--- config.mk ---
export PLATFORM = ihp-sg13g2
export DESIGN_NAME = dcache_write_buffer
export DESIGN_NICKNAME = d
export VERILOG_FILES = /design/src/rtl/dcache_write_buffer.sv
export SDC_FILE = /design/constraint.sdc
export NUM_CORES = 1
export LEC_CHECK = 0
export ABC_AREA = 1
export BUFFER_PORTS_ARGS = -buffer_cell sg13g2_buf_4
export CORE_ASPECT_RATIO = 0.6
export CORE_MARGIN = 22
export CORE_UTILIZATION = 30
export CTS_CLUSTER_SIZE = 7
export DETAILED_ROUTE_END_ITERATION = 8
export SLEW_MARGIN = 20
export SYNTH_ARGS = -nofsm -noshare
export SYNTH_HDL_FRONTEND = slang
export SYNTH_SLANG_ARGS = --single-unit
--- constraint.sdc ---
create_clock -name clk -period 1.6 [get_ports clk]
set_input_delay 0.48 -clock clk [delete_from_list [all_inputs] [get_ports clk]]
set_output_delay 0.48 -clock clk [all_outputs]
set_load 0.02 [all_outputs]
--- src/rtl/dcache_write_buffer.sv ---
// One-line write buffer between the L1 dcache and physical memory.
// Ports: clk, reset_n (async, active-low); L1 side l1_address, l1_read,
// l1_write, l1_wdata, l1_rdata, l1_resp; memory side pmem_address,
// pmem_read, pmem_write, pmem_wdata, pmem_rdata, pmem_resp; buf_valid.
module dcache_write_buffer (
    input  logic         clk,
    input  logic         reset_n,
    input  logic [15:0]  l1_address,
    input  logic         l1_read,
    input  logic         l1_write,
    input  logic [127:0] l1_wdata,
    output logic [127:0] l1_rdata,
    output logic         l1_resp,
    output logic [15:0]  pmem_address,
    output logic         pmem_read,
    output logic         pmem_write,
    output logic [127:0] pmem_wdata,
    input  logic [127:0] pmem_rdata,
    input  logic         pmem_resp,
    output logic         buf_valid
);

    typedef enum logic [2:0] {
        S_EMPTY,
        S_FULL,
        S_READ,
        S_DRAIN,
        S_RESP
    } state_t;

    state_t         state_q, state_d;
    logic [11:0]    tag_q, tag_d;
    logic [127:0]   line_q, line_d;
    logic           valid_q, valid_d;
    logic [127:0]   rdata_q, rdata_d;
    logic           resp_q, resp_d;
    logic           rd_q, rd_d;
    logic           wr_q, wr_d;
    logic [15:0]    addr_q, addr_d;
    logic           hit;
    logic           idle;
    logic           unused_addr_lsb;

    // Line offset bits play no part in a line-granular buffer.
    assign unused_addr_lsb = ^l1_address[3:0];

    assign hit  = valid_q && (tag_q == l1_address[15:4]);
    assign idle = (state_q == S_EMPTY) || (state_q == S_FULL);

    always_ff @(posedge clk or negedge reset_n) begin
        if (!reset_n) begin
            state_q <= S_EMPTY;
            tag_q   <= '0;
            line_q  <= '0;
            valid_q <= 1'b0;
            rdata_q <= '0;
            resp_q  <= 1'b0;
            rd_q    <= 1'b0;
            wr_q    <= 1'b0;
            addr_q  <= '0;
        end else begin
            state_q <= state_d;
            tag_q   <= tag_d;
            line_q  <= line_d;
            valid_q <= valid_d;
            rdata_q <= rdata_d;
            resp_q  <= resp_d;
            rd_q    <= rd_d;
            wr_q    <= wr_d;
            addr_q  <= addr_d;
        end
    end

    // Read wins over write; in FULL a write simply forces the drain
    // and is picked up again once the buffer is EMPTY.
    always_comb begin
        state_d = state_q;
        unique case (state_q)
            S_EMPTY: begin
                if (l1_read)
                    state_d = hit ? S_RESP : S_READ;
                else if (l1_write)
                    state_d = S_RESP;
            end
            S_FULL: begin
                if (l1_read)
                    state_d = hit ? S_RESP : S_READ;
                else
                    state_d = S_DRAIN;
            end
            S_READ: begin
                if (pmem_resp)
                    state_d = S_RESP;
            end
            S_DRAIN: begin
                if (pmem_resp)
                    state_d = S_EMPTY;
            end
            S_RESP: begin
                state_d = valid_q ? S_FULL : S_EMPTY;
            end
            default: state_d = S_EMPTY;
        endcase
    end

    always_comb begin
        tag_d   = tag_q;
        line_d  = line_q;
        valid_d = valid_q;
        rdata_d = rdata_q;
        addr_d  = addr_q;
        resp_d  = (state_d == S_RESP);
        rd_d    = (state_d == S_READ);
        wr_d    = (state_d == S_DRAIN);

        if (state_q == S_EMPTY && !l1_read && l1_write) begin
            line_d  = l1_wdata;
            tag_d   = l1_address[15:4];
            valid_d = 1'b1;
        end

        if (state_q == S_DRAIN && pmem_resp)
            valid_d = 1'b0;

        if (idle && l1_read && hit)
            rdata_d = line_q;

        if (state_q == S_READ && pmem_resp)
            rdata_d = pmem_rdata;

        // Address is loaded on entry and then held for the whole request.
        if (state_d == S_READ && state_q != S_READ)
            addr_d = {l1_address[15:4], 4'h0};
        else if (state_d == S_DRAIN && state_q != S_DRAIN)
            addr_d = {tag_q, 4'h0};
    end

    assign l1_rdata     = rdata_q;
    assign l1_resp      = resp_q;
    assign pmem_address = addr_q;
    assign pmem_read    = rd_q;
    assign pmem_write   = wr_q;
    assign pmem_wdata   = line_q;
    assign buf_valid    = valid_q;

endmodule
==> flow_metrics.env, run 1 <==
export IMPL_arrival_ns=1.64
export IMPL_syn_cell_area_mm2=0.02472
export IMPL_synth_top_cell_by_area="dfrbpq_1"
export IMPL_cts_tree="done"
export IMPL_dieWidth_um=414.6
export IMPL_gp_congestion=0.5794
export IMPL_timing_slew_headroom_pct=89.16
export IMPL_synth_top_area_share_pct=56.69
export IMPL_tightest_slew_ns=0.2718
export IMPL_drt_wl_total_mm=76.02
export IMPL_drtIter0Drc=457
export IMPL_metal4_wirelength_um=417
export IMPL_antennaDiodeCount=0
export IMPL_wirelength_metal2_mm=42.32
export IMPL_grt_overflow=0
export IMPL_min_period_over_period_pct=93.69
export IMPL_regToRegStartpoint="tag_q[0]$_DFFE_PN0P_"
export IMPL_fin_cells=2294
export IMPL_grt_pass1_wl_mm=107.6
export IMPL_antenna_found_initial=0
export IMPL_vias_per_cell=5.419
export IMPL_clk_pin_slew_ns=0.02
export IMPL_syn_area_per_cell_um2=16.13
export IMPL_power_density_mw_per_mm2=988.1
export IMPL_postSynthCellCount=1532
export IMPL_n_tap_cell=0
export IMPL_ys_seq_area_share_pct=56.69
export IMPL_p_total_mw=36.16
export IMPL_syn2layout_area_growth_pct=48.07
export IMPL_period_minus_slack_ns=1.499
export IMPL_drv_cap=0
export IMPL_ctsRootBufferMaster="buf_16"
export IMPL_cts_max_path_buffers=3
export IMPL_reg2reg_depth=13
export IMPL_fin_worst_skew_ns=0.009688
export IMPL_dp_hpwl_mm=64.51
export IMPL_rsz0062_at_grt="no"
export IMPL_setup_viol=0
export IMPL_drc=0
export IMPL_metal3_length_mm=33.28
export IMPL_clk_latency_ns=0.28
export IMPL_die_height_um=266.3
export IMPL_ys_ff_latch=286
export IMPL_ant_nets=0
export IMPL_utilization_pct=45.10
export IMPL_num_rows=58
export IMPL_crit_fanout=8
export IMPL_rrSetupSlack_ns=0.16
export IMPL_cts_sinks=286
export IMPL_fmax_ghz=0.6671
export IMPL_grtUsageTotal_pct=8.682
export IMPL_yosysUniqueCellTypes=26
export IMPL_n_fill_cell=4819
export IMPL_ys_top_cells_by_area="dfrbpq_1, o21ai_1, nor2_1, nor2b_1, inv_1"
export IMPL_htreeDepth=3
export IMPL_p_leak_nw=3107
export IMPL_worst_ep_required_time_ns=1.74
export IMPL_dieArea_mm2=0.1104
export IMPL_routed_via_count=12430
export IMPL_drive_gt1_share_pct=32.21
export IMPL_core_area_mm2=0.08114
export IMPL_cts_made_buffers=50
export IMPL_drv_fanout=0
export IMPL_min_from="l1_rdata[113]$_DFFE_PN0P_"
export IMPL_finalNetCount=2565
export IMPL_grt_pass1_vias=13400
export IMPL_hp_class="reg -> reg"
export IMPL_ir_drop_uv=17100
export IMPL_finalHoldViolCount=0
export IMPL_drt_pass1_iter_count=5
export IMPL_end_kind="flop"
export IMPL_numPortBuffers=544
export IMPL_hold_buffers=0
export IMPL_holdPathEnd="l1_rdata[113]$_DFFE_PN0P_"
export IMPL_r2r_end="l1_rdata[70]$_DFFE_PN0P_"
export IMPL_yosys_warnings=1
export IMPL_start_util_pct=30.46
export IMPL_status="finished, final reports clean"
export IMPL_grt_max_degree=9
export IMPL_wire_per_inst_um=33.14
export IMPL_start_kind="input port"
export IMPL_placed_cells=2233
export IMPL_io_pins=553
export IMPL_holdPathStages=2
export IMPL_maxSlewViolCount=0
export IMPL_worstSetupPathType="in -> reg"
==> metal layers <==
metal	track usage [%]	share of wire, %
Metal2	21.32	56
Metal4	0	0.55
Metal3	14.18	44
Metal5	0	0
==> cell families after synthesis <==
| group | count (synthesis) | share of synthesized area (%) |
|---|---|---|
| other cells | 1 | 0.02936 |
| xor+xnor | 5 | 0.2936 |
| flops | 286 | 56.69 |
| mux | 22 | 1.615 |
| compound gates | 377 | 13.84 |
| simple gates | 485 | 15.83 |
| buf+inv | 356 | 11.71 |
==> power by group <==
| group | switching [mW] | internal (mW) |
|---|---|---|
| clock | 2.39 | 5.17 |
| combinational | 6.92 | 6.03 |
| sequential | 1.32 | 14.3 |
| total | 10.6 | 25.5 |
==> worst max-delay path: stages <==
cell and delay [ns]:
buf_4 0.06, inv_1 0.05, nand2_1 0.04, nand2_1 0.05
nor2_1 0.06, nor2b_2 0.14, nand4_1 0.18, nand2_2 0.09
buf_8 0.11, buf_8 0.09, buf_8 0.07, buf_4 0.10
o21ai_1 0.06, o21ai_1 0.05
==> state kept, by name (all words and copies together) (netlist names) <==
name,cells
tag_q,12
pmem_write,1
pmem_wdata,128
buf_valid,1
l1_rdata,128
state_q,2
pmem_read,1
l1_resp,1
pmem_address,12
==> final cells by class <==
cell class	count	area (µm²)	share of cell area, %
flip-flops and latches	286	14010	38.29
repair buffers	797	10720	29.28
multi-input cells	889	7818	21.36
clock buffers	57	2586	7.065
inverters	260	1430	3.907
tie cells	4	29.03	0.07933
clock inverters	1	5.443	0.01487
==> how the worst max path moves through the flow <==
stage	start	to	slack, ns	cells past startpoint
floorplan	l1_address[15]	l1_rdata[4]$_DFFE_PN0P_	0.17	12
global placement	l1_address[13]	l1_rdata[49]$_DFFE_PN0P_	-0.27	13
detailed placement	l1_address[13]	l1_rdata[116]$_DFFE_PN0P_	-0.45	15
CTS	tag_q[9]$_DFFE_PN0P_	l1_rdata[73]$_DFFE_PN0P_	0.03	13
global route	tag_q[7]$_DFFE_PN0P_	l1_rdata[69]$_DFFE_PN0P_	0.003	13
finish	l1_address[15]	l1_rdata[70]$_DFFE_PN0P_	0.10	14
==> synthesized netlist by cell type <==
library cell and n:
a21oi_1 109, and2_1 1, buf_1 49, buf_16 12
buf_2 18, buf_8 17, dfrbpq_1 286, inv_1 254
inv_2 5, inv_4 1, mux2_1 22, nand2_1 53
nand2b_1 2, nand3_1 17, nand4_1 2, nor2_1 228
nor2_2 3, nor2b_1 162, nor2b_2 1, nor3_1 14
nor3_2 1, nor4_1 1, o21ai_1 268, tielo 1
xnor2_1 1, xor2_1 4
==> per-stage QoR <==
stage,setup TNS [ns],setup WS [ns],hold slack (ns),cell area [µm²]
5_1_grt,0,0.003309,0.3108,36600
4_1_cts,0,0.02686,0.2993,36560
3_5_place_dp,-35.37,-0.4522,0.2914,33950
3_3_place_gp,-28.19,-0.2725,0.2892,33910
2_1_floorplan,0,0.1683,0.2783,24740
6_report,0,0.1009,0.2957,36600
==> timing repair <==
action | CTS | global route
endpoints found under the hold margin | 0 | 0
setup buffers | 1 | 2
resized for setup | 4 | 7
setup endpoints to repair | 27 | 58
pin swaps | 1 | 1
==> cell usage in the layout, fill, tap and decap left out <==
| cell type | netlist | final |
|---|---|---|
| buf_4 | 0 | 568 |
| dfrbpq_1 | 286 | 285 |
| o21ai_1 | 268 | 268 |
| inv_1 | 254 | 255 |
| nor2_1 | 228 | 225 |
| nor2b_1 | 162 | 162 |
| buf_1 | 49 | 131 |
| a21oi_1 | 109 | 109 |
| buf_16 | 12 | 60 |
| buf_2 | 18 | 59 |
| nand2_1 | 53 | 52 |
| buf_8 | 17 | 36 |
| mux2_1 | 22 | 22 |
| nand3_1 | 17 | 17 |
| nor3_1 | 14 | 14 |
| nor2_2 | 3 | 6 |
| inv_2 | 5 | 5 |
| xor2_1 | 4 | 4 |
| tielo | 1 | 4 |
| nand2b_1 | 2 | 2 |
| nand4_1 | 2 | 2 |
| inv_4 | 1 | 1 |
| xnor2_1 | 1 | 1 |
| nor2b_2 | 1 | 1 |
| and2_1 | 1 | 1 |
| nor3_2 | 1 | 1 |
| nand2_2 | 0 | 1 |
| nor4_1 | 1 | 1 |
| dfrbpq_2 | 0 | 1 |
Note: power is estimated with default switching activity, not from simulation.
==> run 2, diff against run 1 <==
--- a/config.mk
+++ b/config.mk
@@ -7,11 +7,15 @@
 export LEC_CHECK = 0
 export ABC_AREA = 1
 export BUFFER_PORTS_ARGS = -buffer_cell sg13g2_buf_4
+export CELL_PAD_IN_SITES_DETAIL_PLACEMENT = 0
+export CELL_PAD_IN_SITES_GLOBAL_PLACEMENT = 2
 export CORE_ASPECT_RATIO = 0.6
 export CORE_MARGIN = 22
 export CORE_UTILIZATION = 30
 export CTS_CLUSTER_SIZE = 7
 export DETAILED_ROUTE_END_ITERATION = 8
+export PLACE_DENSITY_LB_ADDON = 0.1
+export SETUP_SLACK_MARGIN = 0.15
 export SLEW_MARGIN = 20
 export SYNTH_ARGS = -nofsm -noshare
 export SYNTH_HDL_FRONTEND = slang
==> flow_metrics.env, run 2 (synthesis results as in run 1) <==
export IMPL_min_period_over_period_pct=90.72
export IMPL_n_fill_cell=4826
export IMPL_drive_gt1_share_pct=34.10
export IMPL_tightest_slew_ns=0.2484
export IMPL_final_common_cell="buf_4"
export IMPL_grt_pass1_vias=13180
export IMPL_timing_slew_headroom_pct=90.09
export IMPL_fin_cells=2314
export IMPL_clk_latency_ns=0.28
export IMPL_final_setup_worst_slack_ns=0.1485
export IMPL_hold_buffers=0
export IMPL_place_worst_setup_slack_ns=-0.5364
export IMPL_dieArea_mm2=0.1104
export IMPL_metal3_length_mm=32.75
export IMPL_dp_hpwl_mm=64.66
export IMPL_regToRegStartpoint="tag_q[9]$_DFFE_PN0P_"
export IMPL_maxSlewViolCount=0
export IMPL_min_from="l1_rdata[61]$_DFFE_PN0P_"
export IMPL_crit_fanout=8
export IMPL_start_util_pct=30.46
export IMPL_worst_ep_required_time_ns=1.74
export IMPL_clk_pin_slew_ns=0.02
export IMPL_ir_drop_uv=15930
export IMPL_finalHoldViolCount=0
export IMPL_top_layer="Metal4"
export IMPL_finish_instance_area_mm2=0.03802
export IMPL_drt_wl_total_mm=77.26
export IMPL_numPortBuffers=544
export IMPL_core_area_mm2=0.08114
export IMPL_fin_worst_skew_ns=0.006824
export IMPL_start_kind="input port"
export IMPL_period_minus_slack_ns=1.452
export IMPL_vias_per_cell=5.345
export IMPL_finalNetCount=2585
export IMPL_status="finished, final reports clean"
export IMPL_regArea_mm2=0.01403
export IMPL_utilization_pct=46.86
export IMPL_antenna_found_initial=0
export IMPL_fmax_ghz=0.6889
export IMPL_worstSetupPathType="in -> reg"
export IMPL_htreeDepth=3
export IMPL_wirelength_metal2_mm=43.34
export IMPL_placed_cells=2233
export IMPL_cts_sinks=286
export IMPL_grtUsageTotal_pct=8.793
export IMPL_rsz0062_at_grt="yes"
export IMPL_num_rows=58
export IMPL_io_pins=553
export IMPL_drt_pass1_iter_count=4
export IMPL_setup_viol=0
export IMPL_syn2layout_area_growth_pct=53.83
export IMPL_drtIter0Drc=475
export IMPL_finalSetupTns_ns=0
export IMPL_layout_common_cells="buf_4, dfrbpq_1, o21ai_1"
export IMPL_arrival_ns=1.59
export IMPL_ant_nets=0
export IMPL_gp_congestion=0.5569
export IMPL_routed_via_count=12370
export IMPL_metal4_wirelength_mm=1.170
export IMPL_grt_pass1_wl_mm=107.3
export IMPL_dieWidth_um=414.6
export IMPL_n_tap_cell=0
export IMPL_grt_overflow=0
export IMPL_cts_made_buffers=50
export IMPL_p_leak_nw=3042
export IMPL_end_kind="flop"
export IMPL_ctsRootBufferMaster="buf_16"
export IMPL_cts_tree="done"
export IMPL_power_density_mw_per_mm2=975.3
export IMPL_startpoint="l1_address[8]"
export IMPL_wire_per_inst_um=33.39
export IMPL_grt_max_degree=9
export IMPL_hp_class="reg -> reg"
export IMPL_drv_cap=0
export IMPL_drc=0
export IMPL_drv_fanout=0
export IMPL_multi_input_area_mm2=0.007891
export IMPL_dpl_instance_area_mm2=0.03387
export IMPL_antennaDiodeCount=0
export IMPL_die_height_um=266.3
export IMPL_cts_max_path_buffers=3
==> run 2: cell types whose count changed in the layout (fill, tap and decap cells not counted), moves of 3 or more <==
cell	previous run	this run
buf_16	60	92
buf_4	568	556
nand2_1	52	41
nand2_2	1	12
dfrbpq_1	285	275
dfrbpq_2	1	11
nor2_1	225	218
nor2_2	6	13
buf_2	59	53
inv_1	255	251
buf_1	131	134
buf_8	36	39
inv_4	1	4
==> run 2: final cells by class <==
class                      instances  share of cell area, %
clock buffer                      57                  6.800
sequential                       286                  36.90
timing repair buffer             817                  31.64
tie                                4                0.07635
inverter                         260                  3.808
clock inverter                     1                0.01432
multi-input combinational        889                  20.75
==> run 2: power breakdown <==
group / switching (mW) / internal [mW]
sequential: 1.26 / 14.3
clock: 2.42 / 5.17
combinational: 7.00 / 6.88
==> run 2: per-layer routing <==
layer / up-vias / track usage, %
Metal1: 6607 / -
Metal2: 5638 / 22.27
Metal3: 123 / 13.79
Metal4: 0 / 0.05449
Metal5: - / 0
==> run 2: worst paths after layout <==
| path | slack (ns) | to | depth (start not counted) |
|---|---|---|---|
| min reg2reg | 0.29 | l1_rdata[61]$_DFFE_PN0P_ | 2 |
| min in group asynchronous | 0.56 | pmem_wdata[104]$_DFFE_PN0P_ | 2 |
| max | 0.15 | l1_rdata[120]$_DFFE_PN0P_ | 13 |
| max reg2reg | 0.21 | l1_rdata[120]$_DFFE_PN0P_ | 13 |
| max in group asynchronous | 0.63 | pmem_wdata[60]$_DFFE_PN0P_ | 3 |
| min | 0.29 | l1_rdata[61]$_DFFE_PN0P_ | 2 |
==> run 2: worst max-delay path, cell delays in order <==
cell and delay (ns):
buf_8 0.06, xor2_1 0.12, nor2_2 0.07, nand2_2 0.06, nor2_2 0.08, nand4_1 0.17
nand2_2 0.09, buf_8 0.12, buf_8 0.09, buf_16 0.08, buf_16 0.07, o21ai_1 0.05
o21ai_1 0.05
==> run 2: through the flow <==
stage	power, mW	hold WS (ns)
2_1_floorplan	21.79	0.2783
3_3_place_gp	28.60	0.2878
3_5_place_dp	28.68	0.2922
4_1_cts	36.78	0.2973
5_1_grt	39.01	0.3091
6_report	37.08	0.2944
==> run 2: what timing repair did <==
action                                 4_1_cts  5_1_grt
endpoints found under the hold margin        0        0
pin swaps                                    9       13
setup endpoints to repair                  111      136
resized for setup                           57       87
setup buffers                               12       12
==> run 3, diff against run 2 <==
--- a/config.mk
+++ b/config.mk
@@ -8,7 +8,7 @@
 export ABC_AREA = 1
 export BUFFER_PORTS_ARGS = -buffer_cell sg13g2_buf_4
 export CELL_PAD_IN_SITES_DETAIL_PLACEMENT = 0
-export CELL_PAD_IN_SITES_GLOBAL_PLACEMENT = 2
+export CELL_PAD_IN_SITES_GLOBAL_PLACEMENT = 1
 export CORE_ASPECT_RATIO = 0.6
 export CORE_MARGIN = 22
 export CORE_UTILIZATION = 30
==> flow_metrics.env, run 3 (synthesis results as in run 1) <==
export IMPL_clk_latency_ns=0.27
export IMPL_dp_hpwl_mm=64.21
export IMPL_maxSlewViolCount=0
export IMPL_drtIter0Drc=417
export IMPL_drc=0
export IMPL_place_worst_setup_slack_ns=-0.3305
export IMPL_drv_cap=0
export IMPL_dieArea_mm2=0.1104
export IMPL_drt_pass1_iter_count=4
export IMPL_grtUsageTotal_pct=8.671
export IMPL_status="finished, final reports clean"
export IMPL_hp_class="reg -> reg"
export IMPL_start_util_pct=30.46
export IMPL_ant_nets=0
export IMPL_holdPathStages=2
export IMPL_clk_pin_slew_ns=0.02
export IMPL_gp_congestion=0.5699
export IMPL_r2r_end="l1_rdata[86]$_DFFE_PN0P_"
export IMPL_wire_per_inst_um=32.94
export IMPL_grt_max_degree=9
export IMPL_n_fill_cell=4844
export IMPL_period_minus_slack_ns=1.439
export IMPL_crit_chain="buf_4, xor2_1, nor2_2, nand2_2, nor2_2, nand4_1, buf_4, nand2_2, buf_8, buf_16, buf_16, o21ai_1, o21ai_1"
export IMPL_numPortBuffers=544
export IMPL_die_height_um=266.3
export IMPL_utilization_pct=45.99
export IMPL_grt_pass1_vias=13340
export IMPL_grt_overflow=0
export IMPL_dieWidth_um=414.6
export IMPL_drive_gt1_share_pct=32.35
export IMPL_power_density_mw_per_mm2=980.3
export IMPL_min_from="l1_rdata[93]$_DFFE_PN0P_"
export IMPL_regArea_mm2=0.01402
export IMPL_syn2layout_area_growth_pct=50.96
export IMPL_ctsRootBufferMaster="buf_16"
export IMPL_htreeDepth=3
export IMPL_grt_pass1_wl_mm=106.5
export IMPL_io_pins=553
export IMPL_holdPathEnd="l1_rdata[93]$_DFFE_PN0P_"
export IMPL_ir_drop_uv=12090
export IMPL_n_tap_cell=0
export IMPL_final_setup_worst_slack_ns=0.1610
export IMPL_antenna_found_initial=0
export IMPL_layout_common_cells="buf_4, dfrbpq_1, o21ai_1"
export IMPL_cts_made_buffers=50
export IMPL_critPathMaxStageDelay_ns=0.13
export IMPL_cp_num_buf_inv=5
export IMPL_worst_ep_required_time_ns=1.74
export IMPL_routed_via_count=12250
export IMPL_cts_tree="done"
export IMPL_end_kind="flop"
export IMPL_fin_worst_skew_ns=0.008347
export IMPL_multi_input_area_mm2=0.007853
export IMPL_finalHoldViolCount=0
export IMPL_min_period_over_period_pct=89.94
export IMPL_core_area_mm2=0.08114
export IMPL_cts_sinks=286
export IMPL_regToRegStartpoint="tag_q[4]$_DFFE_PN0P_"
export IMPL_finalSetupTns_ns=0
export IMPL_start_kind="input port"
export IMPL_setup_viol=0
export IMPL_path_delay_family="buffers and inverters"
export IMPL_fmax_ghz=0.6949
export IMPL_antennaDiodeCount=0
export IMPL_crit_fanout=8
export IMPL_drt_wl_total_mm=75.95
export IMPL_crit_slowest_cell="buf_8"
export IMPL_p_leak_nw=3066
export IMPL_rsz0062_at_grt="yes"
export IMPL_arrival_ns=1.58
export IMPL_finalNetCount=2577
export IMPL_num_rows=58
export IMPL_cts_max_path_buffers=3
export IMPL_reg2reg_depth=12
export IMPL_timing_slew_headroom_pct=89.27
export IMPL_final_common_cell="buf_4"
export IMPL_hold_ws_ns=0.2954
export IMPL_vias_per_cell=5.313
export IMPL_rrSetupSlack_ns=0.22
export IMPL_tightest_slew_ns=0.2690
export IMPL_drv_fanout=0
export IMPL_worstSetupPathType="in -> reg"
[run 3: per-stage QoR]
stage                     total power [mW]  area (µm²)  instances
after CTS                            36.38       36540       2298
final                                36.58       37310       2306
after floorplan                      21.79       24740       1535
after global routing                 38.43       37310       2306
after global placement               28.57       33900       2237
after detailed placement             28.64       33910       2238
[run 3: cell type report]
type / instances / area share (%)
repair buffers: 809 / 30.51
clock inverters: 1 / 0.01459
inverters: 260 / 3.837
flip-flops and latches: 286 / 37.59
clock buffers: 57 / 6.930
multi-input cells: 889 / 21.05
tie cells: 4 / 0.07781
[run 3: worst max-delay path by stage]
stage | slack (ns) | startpoint | cells past startpoint | endpoint
after floorplan | 0.17 | l1_address[15] | 12 | l1_rdata[4]$_DFFE_PN0P_
after global placement | -0.33 | l1_address[12] | 13 | l1_rdata[99]$_DFFE_PN0P_
after detailed placement | -0.33 | l1_address[12] | 14 | l1_rdata[109]$_DFFE_PN0P_
after CTS | 0.15 | l1_address[15] | 14 | l1_rdata[53]$_DFFE_PN0P_
after global routing | 0.12 | tag_q[9]$_DFFE_PN0P_ | 13 | l1_rdata[86]$_DFFE_PN0P_
final | 0.16 | l1_address[8] | 13 | l1_rdata[86]$_DFFE_PN0P_
[run 3: repair_timing]
item,in CTS,in global routing
resized for setup,4,68
pin swaps,0,8
hold buffers,0,0
setup buffers,2,8
setup endpoints to repair,127,124
cloned,0,0
[run 3: layer usage]
metal   wire length [µm]  GRT usage [%]
Metal2             42500          21.44
Metal3             32960          14.05
Metal4               493              0
Metal5                 0              0
[run 3: worst reg2reg max path, stage delays in order (launching register included)]
cell      delay, ns
dfrbpq_1       0.19
xor2_1         0.14
nor2_2         0.09
nand2_2        0.06
nor2_2         0.07
nand4_1        0.12
buf_4          0.11
nand2_2        0.08
buf_8          0.13
buf_16         0.10
buf_16         0.07
o21ai_1        0.04
o21ai_1        0.05
[run 3: report_power, final]
group          switching, mW  internal, mW  total, mW
Combinational           6.89          6.45       13.3
Sequential              1.26          14.3       15.6
Clock                   2.47          5.17       7.65
